## src/rtl/nvm_frame_receiver_if.sv

```systemverilog
// Bundle between the NVM reader/consumer side and nvm_frame_receiver.
//   EN        : receive enable (reader Read); low aborts a frame in progress
//   DATA_IN   : serial line, one bit per clock, idle high
//   OUT_ACK   : consumer takes BYTE_OUT while OUT_VALID is high
//   BYTE_OUT  : last good byte
//   OUT_VALID : BYTE_OUT holds an unconsumed byte
//   FRAME_ERR : one-cycle pulse when a stop bit is sampled as 0
//   OVERRUN   : sticky, a good byte was dropped because the holding register was full
//   BUSY      : receiver is not idle
//   FRAME_CNT : good-frame count, wraps
// The slave modport is the receiver; the master modport is the reader/consumer side.
interface nvm_frame_receiver_if #(
  parameter int unsigned DATA_W = 8,
  parameter int unsigned CNT_W  = 8
);
  logic              EN;
  logic              DATA_IN;
  logic              OUT_ACK;
  logic [DATA_W-1:0] BYTE_OUT;
  logic              OUT_VALID;
  logic              FRAME_ERR;
  logic              OVERRUN;
  logic              BUSY;
  logic [CNT_W-1:0]  FRAME_CNT;

  modport master (
    output EN, DATA_IN, OUT_ACK,
    input  BYTE_OUT, OUT_VALID, FRAME_ERR, OVERRUN, BUSY, FRAME_CNT
  );

  modport slave (
    input  EN, DATA_IN, OUT_ACK,
    output BYTE_OUT, OUT_VALID, FRAME_ERR, OVERRUN, BUSY, FRAME_CNT
  );
endinterface

```

## src/rtl/nvm_frame_receiver.sv

```systemverilog
// Serial frame receiver behind the NVM reader. Frames are idle-high: one start bit (0),
// DATA_W data bits LSB first, one stop bit (1). Good bytes go to a single-entry holding
// register with a VALID/ACK handshake.
// Ports:
//   CLK : clock, rising edge
//   RST : synchronous active-high reset
//   bus : nvm_frame_receiver_if slave modport (EN, DATA_IN, OUT_ACK in;
//         BYTE_OUT, OUT_VALID, FRAME_ERR, OVERRUN, BUSY, FRAME_CNT out)
module nvm_frame_receiver #(
  parameter int unsigned DATA_W = 8,
  parameter int unsigned CNT_W  = 8
) (
  input  logic                 CLK,
  input  logic                 RST,
  nvm_frame_receiver_if.slave  bus
);

  localparam int unsigned BitCntW = (DATA_W > 1) ? $clog2(DATA_W) : 1;
  localparam logic [BitCntW-1:0] LastBit = BitCntW'(DATA_W - 1);

  typedef enum logic [1:0] {StIdle, StData, StStop, StResync} state_e;

  state_e              state_q;
  logic [BitCntW-1:0]  bit_cnt_q;
  logic [DATA_W-1:0]   shift_q;
  logic [DATA_W-1:0]   byte_q;
  logic                valid_q;
  logic                frame_err_q;
  logic                overrun_q;
  logic [CNT_W-1:0]    frame_cnt_q;

  always_ff @(posedge CLK) begin
    if (RST) begin
      state_q     <= StIdle;
      bit_cnt_q   <= '0;
      shift_q     <= '0;
      byte_q      <= '0;
      valid_q     <= 1'b0;
      frame_err_q <= 1'b0;
      overrun_q   <= 1'b0;
      frame_cnt_q <= '0;
    end else begin
      frame_err_q <= 1'b0;
      // An ack consumes the held byte; a load later in this block overrides it.
      if (bus.OUT_ACK) valid_q <= 1'b0;

      unique case (state_q)
        StIdle: begin
          if (bus.EN && !bus.DATA_IN) begin
            state_q   <= StData;
            bit_cnt_q <= '0;
          end
        end

        StData: begin
          if (!bus.EN) begin
            state_q <= StIdle;
          end else begin
            shift_q <= {bus.DATA_IN, shift_q[DATA_W-1:1]};
            if (bit_cnt_q == LastBit) begin
              state_q <= StStop;
            end else begin
              bit_cnt_q <= bit_cnt_q + 1'b1;
            end
          end
        end

        StStop: begin
          if (!bus.EN) begin
            state_q <= StIdle;
          end else if (bus.DATA_IN) begin
            frame_cnt_q <= frame_cnt_q + 1'b1;
            if (!valid_q || bus.OUT_ACK) begin
              byte_q  <= shift_q;
              valid_q <= 1'b1;
            end else begin
              overrun_q <= 1'b1;
            end
            state_q <= StIdle;
          end else begin
            frame_err_q <= 1'b1;
            state_q     <= StResync;
          end
        end

        StResync: begin
          // Wait for the line to return high so a bad frame's tail is never taken as a start.
          if (!bus.EN || bus.DATA_IN) state_q <= StIdle;
        end

        default: state_q <= StIdle;
      endcase
    end
  end

  assign bus.BYTE_OUT  = byte_q;
  assign bus.OUT_VALID = valid_q;
  assign bus.FRAME_ERR = frame_err_q;
  assign bus.OVERRUN   = overrun_q;
  assign bus.FRAME_CNT = frame_cnt_q;
  assign bus.BUSY      = (state_q != StIdle);

endmodule
```

## src/flat_wrapper.sv

```systemverilog
// flat-port wrapper written by rule: the top's interface ports become plain ports
module nvm_frame_receiver_flat 
#(
  parameter int unsigned DATA_W = 8,
  parameter int unsigned CNT_W  = 8
)
  (CLK, RST, bus_EN, bus_DATA_IN, bus_OUT_ACK, bus_BYTE_OUT, bus_OUT_VALID, bus_FRAME_ERR, bus_OVERRUN, bus_BUSY, bus_FRAME_CNT);
  nvm_frame_receiver_if #(.DATA_W(DATA_W), .CNT_W(CNT_W)) bus_i ();
  input  logic CLK;
  input  logic RST;
  input wire logic [$bits(bus_i.EN)-1:0] bus_EN;
  input wire logic [$bits(bus_i.DATA_IN)-1:0] bus_DATA_IN;
  input wire logic [$bits(bus_i.OUT_ACK)-1:0] bus_OUT_ACK;
  output wire logic [$bits(bus_i.BYTE_OUT)-1:0] bus_BYTE_OUT;
  output wire logic [$bits(bus_i.OUT_VALID)-1:0] bus_OUT_VALID;
  output wire logic [$bits(bus_i.FRAME_ERR)-1:0] bus_FRAME_ERR;
  output wire logic [$bits(bus_i.OVERRUN)-1:0] bus_OVERRUN;
  output wire logic [$bits(bus_i.BUSY)-1:0] bus_BUSY;
  output wire logic [$bits(bus_i.FRAME_CNT)-1:0] bus_FRAME_CNT;
  assign bus_i.EN = bus_EN;
  assign bus_i.DATA_IN = bus_DATA_IN;
  assign bus_i.OUT_ACK = bus_OUT_ACK;
  assign bus_BYTE_OUT = bus_i.BYTE_OUT;
  assign bus_OUT_VALID = bus_i.OUT_VALID;
  assign bus_FRAME_ERR = bus_i.FRAME_ERR;
  assign bus_OVERRUN = bus_i.OVERRUN;
  assign bus_BUSY = bus_i.BUSY;
  assign bus_FRAME_CNT = bus_i.FRAME_CNT;
  nvm_frame_receiver #(.DATA_W(DATA_W), .CNT_W(CNT_W)) u_core (.CLK(CLK), .RST(RST), .bus(bus_i));
endmodule
```

## config.mk

```make
export PLATFORM = ihp-sg13g2
export DESIGN_NAME = nvm_frame_receiver_flat
export DESIGN_NICKNAME = d
export VERILOG_FILES = /design/src/rtl/nvm_frame_receiver_if.sv /design/src/rtl/nvm_frame_receiver.sv /design/src/flat_wrapper.sv
export SDC_FILE = /design/constraint.sdc
export NUM_CORES = 1
export LEC_CHECK = 0
export BUFFER_PORTS_ARGS = -buffer_cell sg13g2_buf_4
export CAP_MARGIN = 20
export CORE_MARGIN = 22
export CORE_UTILIZATION = 55
export DETAILED_ROUTE_END_ITERATION = 8
export GPL_TIMING_DRIVEN = 0
export PLACE_DENSITY = 0.89
export SLEW_MARGIN = 20
export SYNTH_ARGS = -nofsm -noshare
export SYNTH_HDL_FRONTEND = slang
export SYNTH_SLANG_ARGS = --single-unit
```

## constraint.sdc

```tcl
create_clock -name CLK -period 1.3 [get_ports CLK]
set_input_delay 0.26 -clock CLK [delete_from_list [all_inputs] [get_ports CLK]]
set_output_delay 0.26 -clock CLK [all_outputs]
set_load 0.05 [all_outputs]
```

==> flow_summary.ini, run 1 <==
[run_status]
status = complete, no violations

[placed_design]
port_buffers = 23
gp_congestion = 0.4887
placed_cells = 219
place_hpwl_um = 3720
post-place-ws_ns = 0.03652

[drt]
drc = 0
ant_nets = 0
wl_per_cell_um = 20.88
wl_metal4_um = 67
route.vias.total = 1212
drt_iter0_markers = 45
avgViaCountPerCell = 5.270
routed_wl_um = 4802
wl_metal2_um = 2874
drt-pass1-iter-count = 4
route.metal3.wl_um = 1861

[global_route]
grt_pass1_wl_um = 7718
grt_max_degree = 9
metal2_usage = 0.1567
grt_usage = 0.05635
grt.metal3_usage = 0.07922
grt_antenna_before_repair = 0
busiest_layer = Metal2
grt_pass1_vias = 1198
overflow = 0
grtUsagemetal4 = 0

[sta]
setup_ws_ns = 0.1161
tightest_slew_ns = 0.2661
setup_viol = 0
finalSetupTns_ns = 0
fin_skew_ns = 0.003674
layout_min_cycle_time_ns = 1.184
max_freq_mhz = 844.7
slew_viol_final = 0
relSlewSlack = 0.8939
finalHoldViolations = 0
rsz0062_at_grt = no
fin_crit_sh = 0.9107
drv_fanout = 0

[cells_and_area]
drive_gt1_frac = 0.1783
nNetsFinal = 237
syn2layout_area_growth_pct = 28.09
final_cells = 230
diodes = 0
final_util = 0.7287

[clock_network]
cts_resized = 0
holdBufCountCts = 0
clockBufferDepth = 2
path_clk_slew_ns = 0.04
cts_setup_buffers = 0
clock_latency_ns = 0.21
clock_sinks = 32
numCtsBuffers = 9
cts_root_buffer = buf_4
h-tree-depth = 3
cts_tree = done

[flow_run]
max_cap_viol_count = 0

[synthesis]
synth.avg_cell_area_um2 = 17.28
synthDistinctLibCells = 26
synth_cells = 157
synth_warnings = 1
synth.yosys.seq_area_share = 0.5779
synth_area_um2 = 2713
synth-seq-cells = 32

[worst_setup_path]
ff2ff_setup_slack_ns = 0.12
critPathArrivalTime_ns = 1.25
rr_endpoint = u_core.bit_cnt_q[1]
cp-end-kind = flip-flop
r2r-start = u_core.state_q[1]
path_max_fanout = 8
reg2reg_depth = 6
path_class = flip-flop to flip-flop
critical_path_required_ns = 1.37
start_kind = flip-flop

[floorplanning]
tap_cells = 0
rows = 18
initial_core_util = 0.5689
coreArea_um2 = 4768
die_h_um = 114.2
dieArea_um2 = 13050
die_w_um = 114.2
io_pins = 25

[pwr]
power_density_nw_per_um2 = 541.5
p_leak_uw = 0.1023
peakVddDrop_mv = 2.413

[hold_path]
hold-path-cell-count = 2
hp-start = bus_DATA_IN
hold_class = primary input to flip-flop
hold_end = u_core.bus.FRAME_ERR
-- per-stage QoR --
step	total power (uW)	instance area [um^2]	hold slack, ns
2_1_floorplan	1398	2938	0.2743
3_3_place_gp	1415	3271	0.2760
3_5_place_dp	1422	3329	0.2869
4_1_cts	1887	3460	0.1976
5_1_grt	1935	3475	0.1889
6_report	1881	3475	0.2066
-- registers in the layout (all words and copies together), names as in the netlist --
signal,cells
u_core.bus.OVERRUN,1
u_core.state_q,2
u_core.bit_cnt_q,3
u_core.bus.OUT_VALID,1
u_core.bus.FRAME_ERR,1
u_core.bus.FRAME_CNT,8
u_core.bus.BYTE_OUT,8
u_core.shift_q,8
-- layer usage --
metal   share of wire  vias up
Metal4          0.014        0
Metal3           0.39       15
Metal1              -      657
Metal2           0.60      540
Metal5              0        -
-- worst max-delay path, cell delays in order, from the launching register on --
cell and delay, ns:
dfrbpq_1 0.23, nor2b_1 0.15, and2_1 0.14, buf_8 0.08, buf_1 0.16, a21oi_1 0.12, nor4_1 0.16
-- cell families (layout without fill, tap and decap cells) --
family                 after synthesis  after routing  share of synthesized area
multiplexers                         1              1                   0.006689
AND/OR/NAND/NOR                     77             77                     0.2421
other                                1             32                   0.002676
buffers and inverters               15             57                    0.05017
XOR/XNOR                             8              8                    0.04281
flip-flops                          32             32                     0.5779
AO/OA/AOI/OAI                       23             23                    0.07758
-- placed cells by master, fill, tap and decap left out, types with 2 or more instances in the layout --
cell type and instances:
nand2_2 2, dfrbpq_1 32, nand2b_1 8, buf_1 15, buf_4 33, nand2_1 27
buf_8 2, o21ai_1 3, xnor2_1 8, nor3_1 6, nor2b_1 3, nor2_1 16
inv_1 7, nor4_1 6, or2_2 2, tiehi 32, a21oi_1 19
-- worst max path at each step --
stage                       startpoint                 endpoint  slack (ns)  cells past startpoint
2_1_floorplan  u_core.bus.FRAME_CNT[2]  u_core.bus.FRAME_CNT[6]        0.27                      4
3_5_place_dp                    bus_EN   u_core.bus.BYTE_OUT[6]        0.04                      7
4_1_cts              u_core.state_q[1]   u_core.bus.BYTE_OUT[2]        0.11                      6
5_1_grt              u_core.state_q[1]      u_core.bit_cnt_q[1]       0.004                      6
3_3_place_gp               bus_DATA_IN   u_core.bus.BYTE_OUT[7]        0.17                      6
6_report             u_core.state_q[1]      u_core.bit_cnt_q[1]        0.12                      6
-- final cells by class --
cell class / instances / area [um^2]
Multi-Input combinational cell: 109 / 1002
Fill cell: 208 / 1294
Tie cell: 32 / 232.2
Timing Repair Buffer: 33 / 406.4
Buffer: 8 / 97.98
Inverter: 7 / 38.10
Clock buffer: 9 / 130.6
Sequential cell: 32 / 1568
-- power breakdown --
part | total [uW] | switching, uW | internal (uW)
Combinational | 71.9 | 46.7 | 25.1
Clock | 471 | 219 | 253
Sequential | 1340 | 2.59 | 1340
Total | 1880 | 268 | 1610
-- Yosys cell counts (all sizes together) --
cell type / n / area, um^2
o21ai: 3 / 27.22
buf: 8 / 97.98
nand2b: 9 / 87.09
nor4: 6 / 65.32
nor3: 7 / 70.76
nor2: 16 / 116.1
dfrbpq: 32 / 1568
or2: 3 / 30.84
inv: 7 / 38.10
xnor2: 8 / 116.1
tiehi: 1 / 7.258
nand4: 1 / 10.89
nand2: 29 / 217.7
and2: 1 / 9.072
nor2b: 3 / 27.22
nand3b: 1 / 12.70
a21oi: 19 / 172.4
a22oi: 1 / 10.85
nand3: 1 / 9.072
mux2: 1 / 18.14
Note: power is estimated with default switching activity, not from simulation.
==> run 2, diff against run 1 <==
--- a/config.mk
+++ b/config.mk
@@ -5,11 +5,11 @@
 export SDC_FILE = /design/constraint.sdc
 export NUM_CORES = 1
 export LEC_CHECK = 0
-export BUFFER_PORTS_ARGS = -buffer_cell sg13g2_buf_4
 export CAP_MARGIN = 20
 export CORE_MARGIN = 22
-export CORE_UTILIZATION = 55
+export CORE_UTILIZATION = 60
 export DETAILED_ROUTE_END_ITERATION = 8
+export DONT_BUFFER_PORTS = 1
 export GPL_TIMING_DRIVEN = 0
 export PLACE_DENSITY = 0.89
 export SLEW_MARGIN = 20
==> run 2 against run 1 <==
Against the previous run: die area decreased by 5.2%; power shrank 7.6%; highest routed layer unchanged; sequential share of layout area grew 5.4 points; cell area down 10%; final cell count shrank 10%; fmax grew 1.2%; count of clock-buffer cells in the layout did not move; first-iteration DRC count grew 73%.
==> flow_summary.ini, run 2 (synthesis results as in run 1) <==
[drt]
drt-pass1-iter-count = 4
drc = 0
ant_nets = 0
wl_metal2_um = 2749
wl_per_cell_um = 23.09
routed_wl_um = 4780
avgViaCountPerCell = 5.580
route.vias.total = 1155
wl_metal4_um = 160
drt_iter0_markers = 78
route.metal3.wl_um = 1870

[global_route]
grt_antenna_before_repair = 0
grt_pass1_wl_um = 7560
overflow = 0
grt_usage = 0.05754
grt_pass1_vias = 1144
grt_max_degree = 9

[pwr]
power_density_nw_per_um2 = 559.0
peakVddDrop_mv = 3.006
p_leak_uw = 0.08795
p_comb_frac = 0.036
p_int_uw = 1486
power.switching_uw = 252.8
p_clk_frac = 0.197
swShare = 0.1454
seq_power_share = 0.768

[cells_and_area]
final_common_cell = tiehi
nNetsFinal = 214
drive_gt1_frac = 0.1111
final_cell_mix = 32 x tiehi, 30 x dfrbpq_1, 27 x nand2_1, 19 x a21oi_1, 16 x nor2_1
syn2layout_area_growth_pct = 14.65
final_cells = 207
diodes = 0

[sta]
setup_ws_ns = 0.1300
relSlewSlack = 0.8758
rsz0062_at_grt = no
fin_skew_ns = 0.008909
setup_viol = 0
tightest_slew_ns = 0.3115
slew_viol_final = 0
finalHoldViolations = 0
drv_fanout = 0
layout_min_cycle_time_ns = 1.170
fin_crit_sh = 0.9000
max_freq_mhz = 854.7
finalSetupTns_ns = 0

[worst_setup_path]
path_cells = nand4_1, buf_4, nor4_1, xnor2_1, nor2_1
critPathArrivalTime_ns = 1.28
path_class = flip-flop to flip-flop
crit_buf_inv = 1
start_kind = flip-flop
cp_slowest_stage_delay_ns = 0.36
cpMaxStageDelayCell = dfrbpq_1
critical_path_required_ns = 1.41
path_max_fanout = 4
cp-end-kind = flip-flop
crit_family = simple AND/OR/NAND/NOR gates

[floorplanning]
tap_cells = 0
coreArea_um2 = 4287
initial_core_util = 0.6327
rows = 17
dieArea_um2 = 12370
io_pins = 25
die_h_um = 111.2
die_w_um = 111.2

[placed_design]
place_hpwl_um = 3863
port_buffers = 0
placed_cells = 196
gp_congestion = 0.5184
post-place-ws_ns = 0.01809

[clock_network]
cts_root_buffer = buf_2
clock_latency_ns = 0.23
clock_sinks = 32
holdBufCountCts = 0
cts_tree = done
numCtsBuffers = 9
path_clk_slew_ns = 0.05
clockBufferDepth = 2
h-tree-depth = 3

[run_status]
status = complete, no violations

[flow_run]
max_cap_viol_count = 0

[hold_path]
hold_class = primary input to flip-flop
[run 2: worst paths after layout]
kind                                start                 endpoint  slack, ns  depth (start not counted)
hold / removal                bus_DATA_IN     u_core.bus.FRAME_ERR       0.08                          1
hold reg to reg         u_core.shift_q[6]        u_core.shift_q[5]       0.31                          2
setup reg to reg  u_core.bus.FRAME_CNT[2]  u_core.bus.FRAME_CNT[7]       0.13                          5
setup / recovery  u_core.bus.FRAME_CNT[2]  u_core.bus.FRAME_CNT[7]       0.13                          5
[run 2: layout make-up]
| cell class | count | area, um^2 |
|---|---|---|
| repair buffers | 10 | 79.83 |
| clock buffers | 9 | 81.65 |
| tie cells | 32 | 232.2 |
| multi-input cells | 109 | 1009 |
| plain buffers | 8 | 97.98 |
| inverters | 7 | 38.10 |
| fillers | 182 | 1178 |
| flip-flops and latches | 32 | 1571 |
[run 2: metrics by stage]
stage          area [um^2]  total power, uW    util  hold WS [ns]
3_5_place_dp          2996             1412  0.6987        0.2950
4_1_cts               3092             1742  0.7211       0.07712
6_report              3110             1738  0.7253       0.08491
2_1_floorplan         2938             1398       -        0.2743
3_3_place_gp          2938             1405  0.6851        0.2834
5_1_grt               3110             1779  0.7253       0.05811
[run 2: power groups by stage]
stage                     Sequential [uW]  Combinational [uW]  Clock, uW
final                                1330                61.8        342
after global routing                 1330                68.1        379
after CTS                            1330                58.7        350
after detailed placement             1350                58.5          0
after global placement               1350                51.9          0
after floorplan                      1350                44.9          0
[run 2: routing by layer]
layer   track usage  part of all wire
Metal4            0             0.033
Metal2       0.1644              0.58
Metal3      0.07724              0.39
Metal5            0                 0
[run 2: worst reg2reg max path: stages, from the launching register on]
cell and delay, ns:
dfrbpq_1 0.36, nand4_1 0.19, buf_4 0.13, nor4_1 0.18, xnor2_1 0.14, nor2_1 0.05
[run 2: what timing repair did]
action / in CTS / in global routing
endpoints found under the hold margin: 0 / 0
resized for setup: 0 / 4
pin swaps: 1 / 1
setup buffers: 1 / 1
endpoints found under the setup margin: 1 / 8
==> run 3, diff against run 2 <==
==> constraint.sdc (replaced) <==
create_clock -name CLK -period 1.1 [get_ports CLK]
set_input_delay 0.22 -clock CLK [delete_from_list [all_inputs] [get_ports CLK]]
set_output_delay 0.22 -clock CLK [all_outputs]
set_load 0.05 [all_outputs]
==> run 3 against run 2 <==
Against the previous run: power up 19%; largest power group unchanged; sequential power up 19%; cell area up 2.7%; critical path type unchanged; non-clock buffer count up 2.
==> flow_summary.ini, run 3 (synthesis results as in run 1) <==
[drt]
avgViaCountPerCell = 5.665
ant_nets = 0
routed_wl_um = 4988
drt-pass1-iter-count = 4
drt_iter0_markers = 59
route.vias.total = 1184
drc = 0
wl_per_cell_um = 23.87

[cells_and_area]
fillCellCount = 180
final_cell_mix = 32 x tiehi, 27 x nand2_1, 26 x dfrbpq_1, 18 x a21oi_1, 16 x nor2_1
final_util = 0.7448
syn2layout_area_growth_pct = 17.73
final_area_um2 = 3193
diodes = 0
drive_gt1_frac = 0.1675
nNetsFinal = 216
final_common_cell = tiehi
final_cells = 209

[floorplanning]
die_h_um = 111.2
initial_core_util = 0.6327
io_pins = 25
die_w_um = 111.2
rows = 17
tap_cells = 0
coreArea_um2 = 4287
dieArea_um2 = 12370

[placed_design]
gp_congestion = 0.5184
port_buffers = 0
post_dp_cell_area_um2 = 2996
place_hpwl_um = 3863
placed_cells = 196

[hold_path]
hp-start = bus_DATA_IN
hold_class = primary input to flip-flop
hold_end = u_core.bus.FRAME_ERR
hold-path-cell-count = 1

[clock_network]
path_clk_slew_ns = 0.05
holdBufCountCts = 0
clockBufferDepth = 2
clock_sinks = 32
numCtsBuffers = 9
cts_tree = done
clock_latency_ns = 0.23
cts_root_buffer = buf_2
h-tree-depth = 3

[run_status]
status = complete, no violations

[worst_setup_path]
path_class = flip-flop to flip-flop
ff2ff_setup_slack_ns = 0.05
start_kind = flip-flop
cp-end-kind = flip-flop
path_max_fanout = 8
rr_endpoint = u_core.bus.FRAME_CNT[3]
critPathArrivalTime_ns = 1.16
reg2reg_depth = 6
critical_path_required_ns = 1.22
r2r-start = u_core.state_q[0]

[pwr]
power.total_uw = 2061
power_density_nw_per_um2 = 645.4
peakVddDrop_mv = 2.430
p_leak_uw = 0.08399

[sta]
max_freq_mhz = 956.6
finalHoldViolations = 0
setup_viol = 0
fin_crit_sh = 0.9503
drv_fanout = 0
tightest_slew_ns = 0.3161
slew_viol_final = 0
relSlewSlack = 0.8739
whs_ns = 0.04495
fin_skew_ns = 0.008963
rsz0062_at_grt = yes
layout_min_cycle_time_ns = 1.045

[global_route]
grt_usage = 0.05897
grt_pass1_wl_um = 7740
grt_pass1_vias = 1162
grt_max_degree = 9
overflow = 0
grt_antenna_before_repair = 0

[flow_run]
max_cap_viol_count = 0
run 3: changes by cell type in the layout (fill, tap and decap cells not counted), sizes merged:
cell / before / now
buf: 27 / 29
run 3: worst max-delay path: stages, from the launching register on:
cell      delay (ns)
dfrbpq_1        0.20
nand2b_2        0.15
buf_4           0.10
buf_2           0.12
nor4_1          0.19
xnor2_1         0.13
nor2_1          0.05
run 3: timing repair:
item,4_1_cts,5_1_grt
endpoints found under the setup margin,12,11
resized for setup,10,8
setup buffers,2,2
pin swaps,2,2
run 3: layout make-up:
class / instances / area [um^2] / share of cell area
clock buffer: 9 / 81.65 / 0.02557
multi-input combinational: 109 / 1054 / 0.3301
tie: 32 / 232.2 / 0.07273
sequential: 32 / 1579 / 0.4943
inverter: 7 / 38.10 / 0.01193
buffer: 8 / 97.98 / 0.03068
timing repair buffer: 12 / 110.7 / 0.03466
run 3: per-stage QoR:
stage           TNS, ns  worst slack (ns)
2_1_floorplan         0           0.06844
4_1_cts               0           0.01731
3_3_place_gp    -0.1268          -0.06144
6_report              0           0.05468
5_1_grt        -0.03004          -0.02842
3_5_place_dp     -1.585           -0.1819
run 3: per-layer routing:
layer / vias up / GRT usage / wire, um
Metal5: - / 0 / 0
Metal2: 535 / 0.1664 / 2821
Metal4: 0 / 0.002360 / 226
Metal3: 39 / 0.07899 / 1940
Metal1: 610 / - / -
run 3: power breakdown:
part           internal [uW]  switching, uW  total, uW
Clock                    160            245        405
Combinational           24.9           52.7       77.7
Sequential              1570           4.27       1580
run 3: worst max-delay path by stage:
stage | endpoint | depth (start not counted) | startpoint
finish | u_core.bus.FRAME_CNT[3] | 6 | u_core.state_q[0]
global placement | u_core.bus.FRAME_CNT[7] | 4 | u_core.bus.FRAME_CNT[0]
CTS | u_core.bit_cnt_q[1] | 6 | u_core.state_q[0]
floorplan | u_core.bus.FRAME_CNT[6] | 4 | u_core.bus.FRAME_CNT[2]
detailed placement | u_core.bus.FRAME_CNT[7] | 4 | u_core.bus.FRAME_CNT[0]
global route | u_core.bit_cnt_q[1] | 6 | u_core.state_q[0]
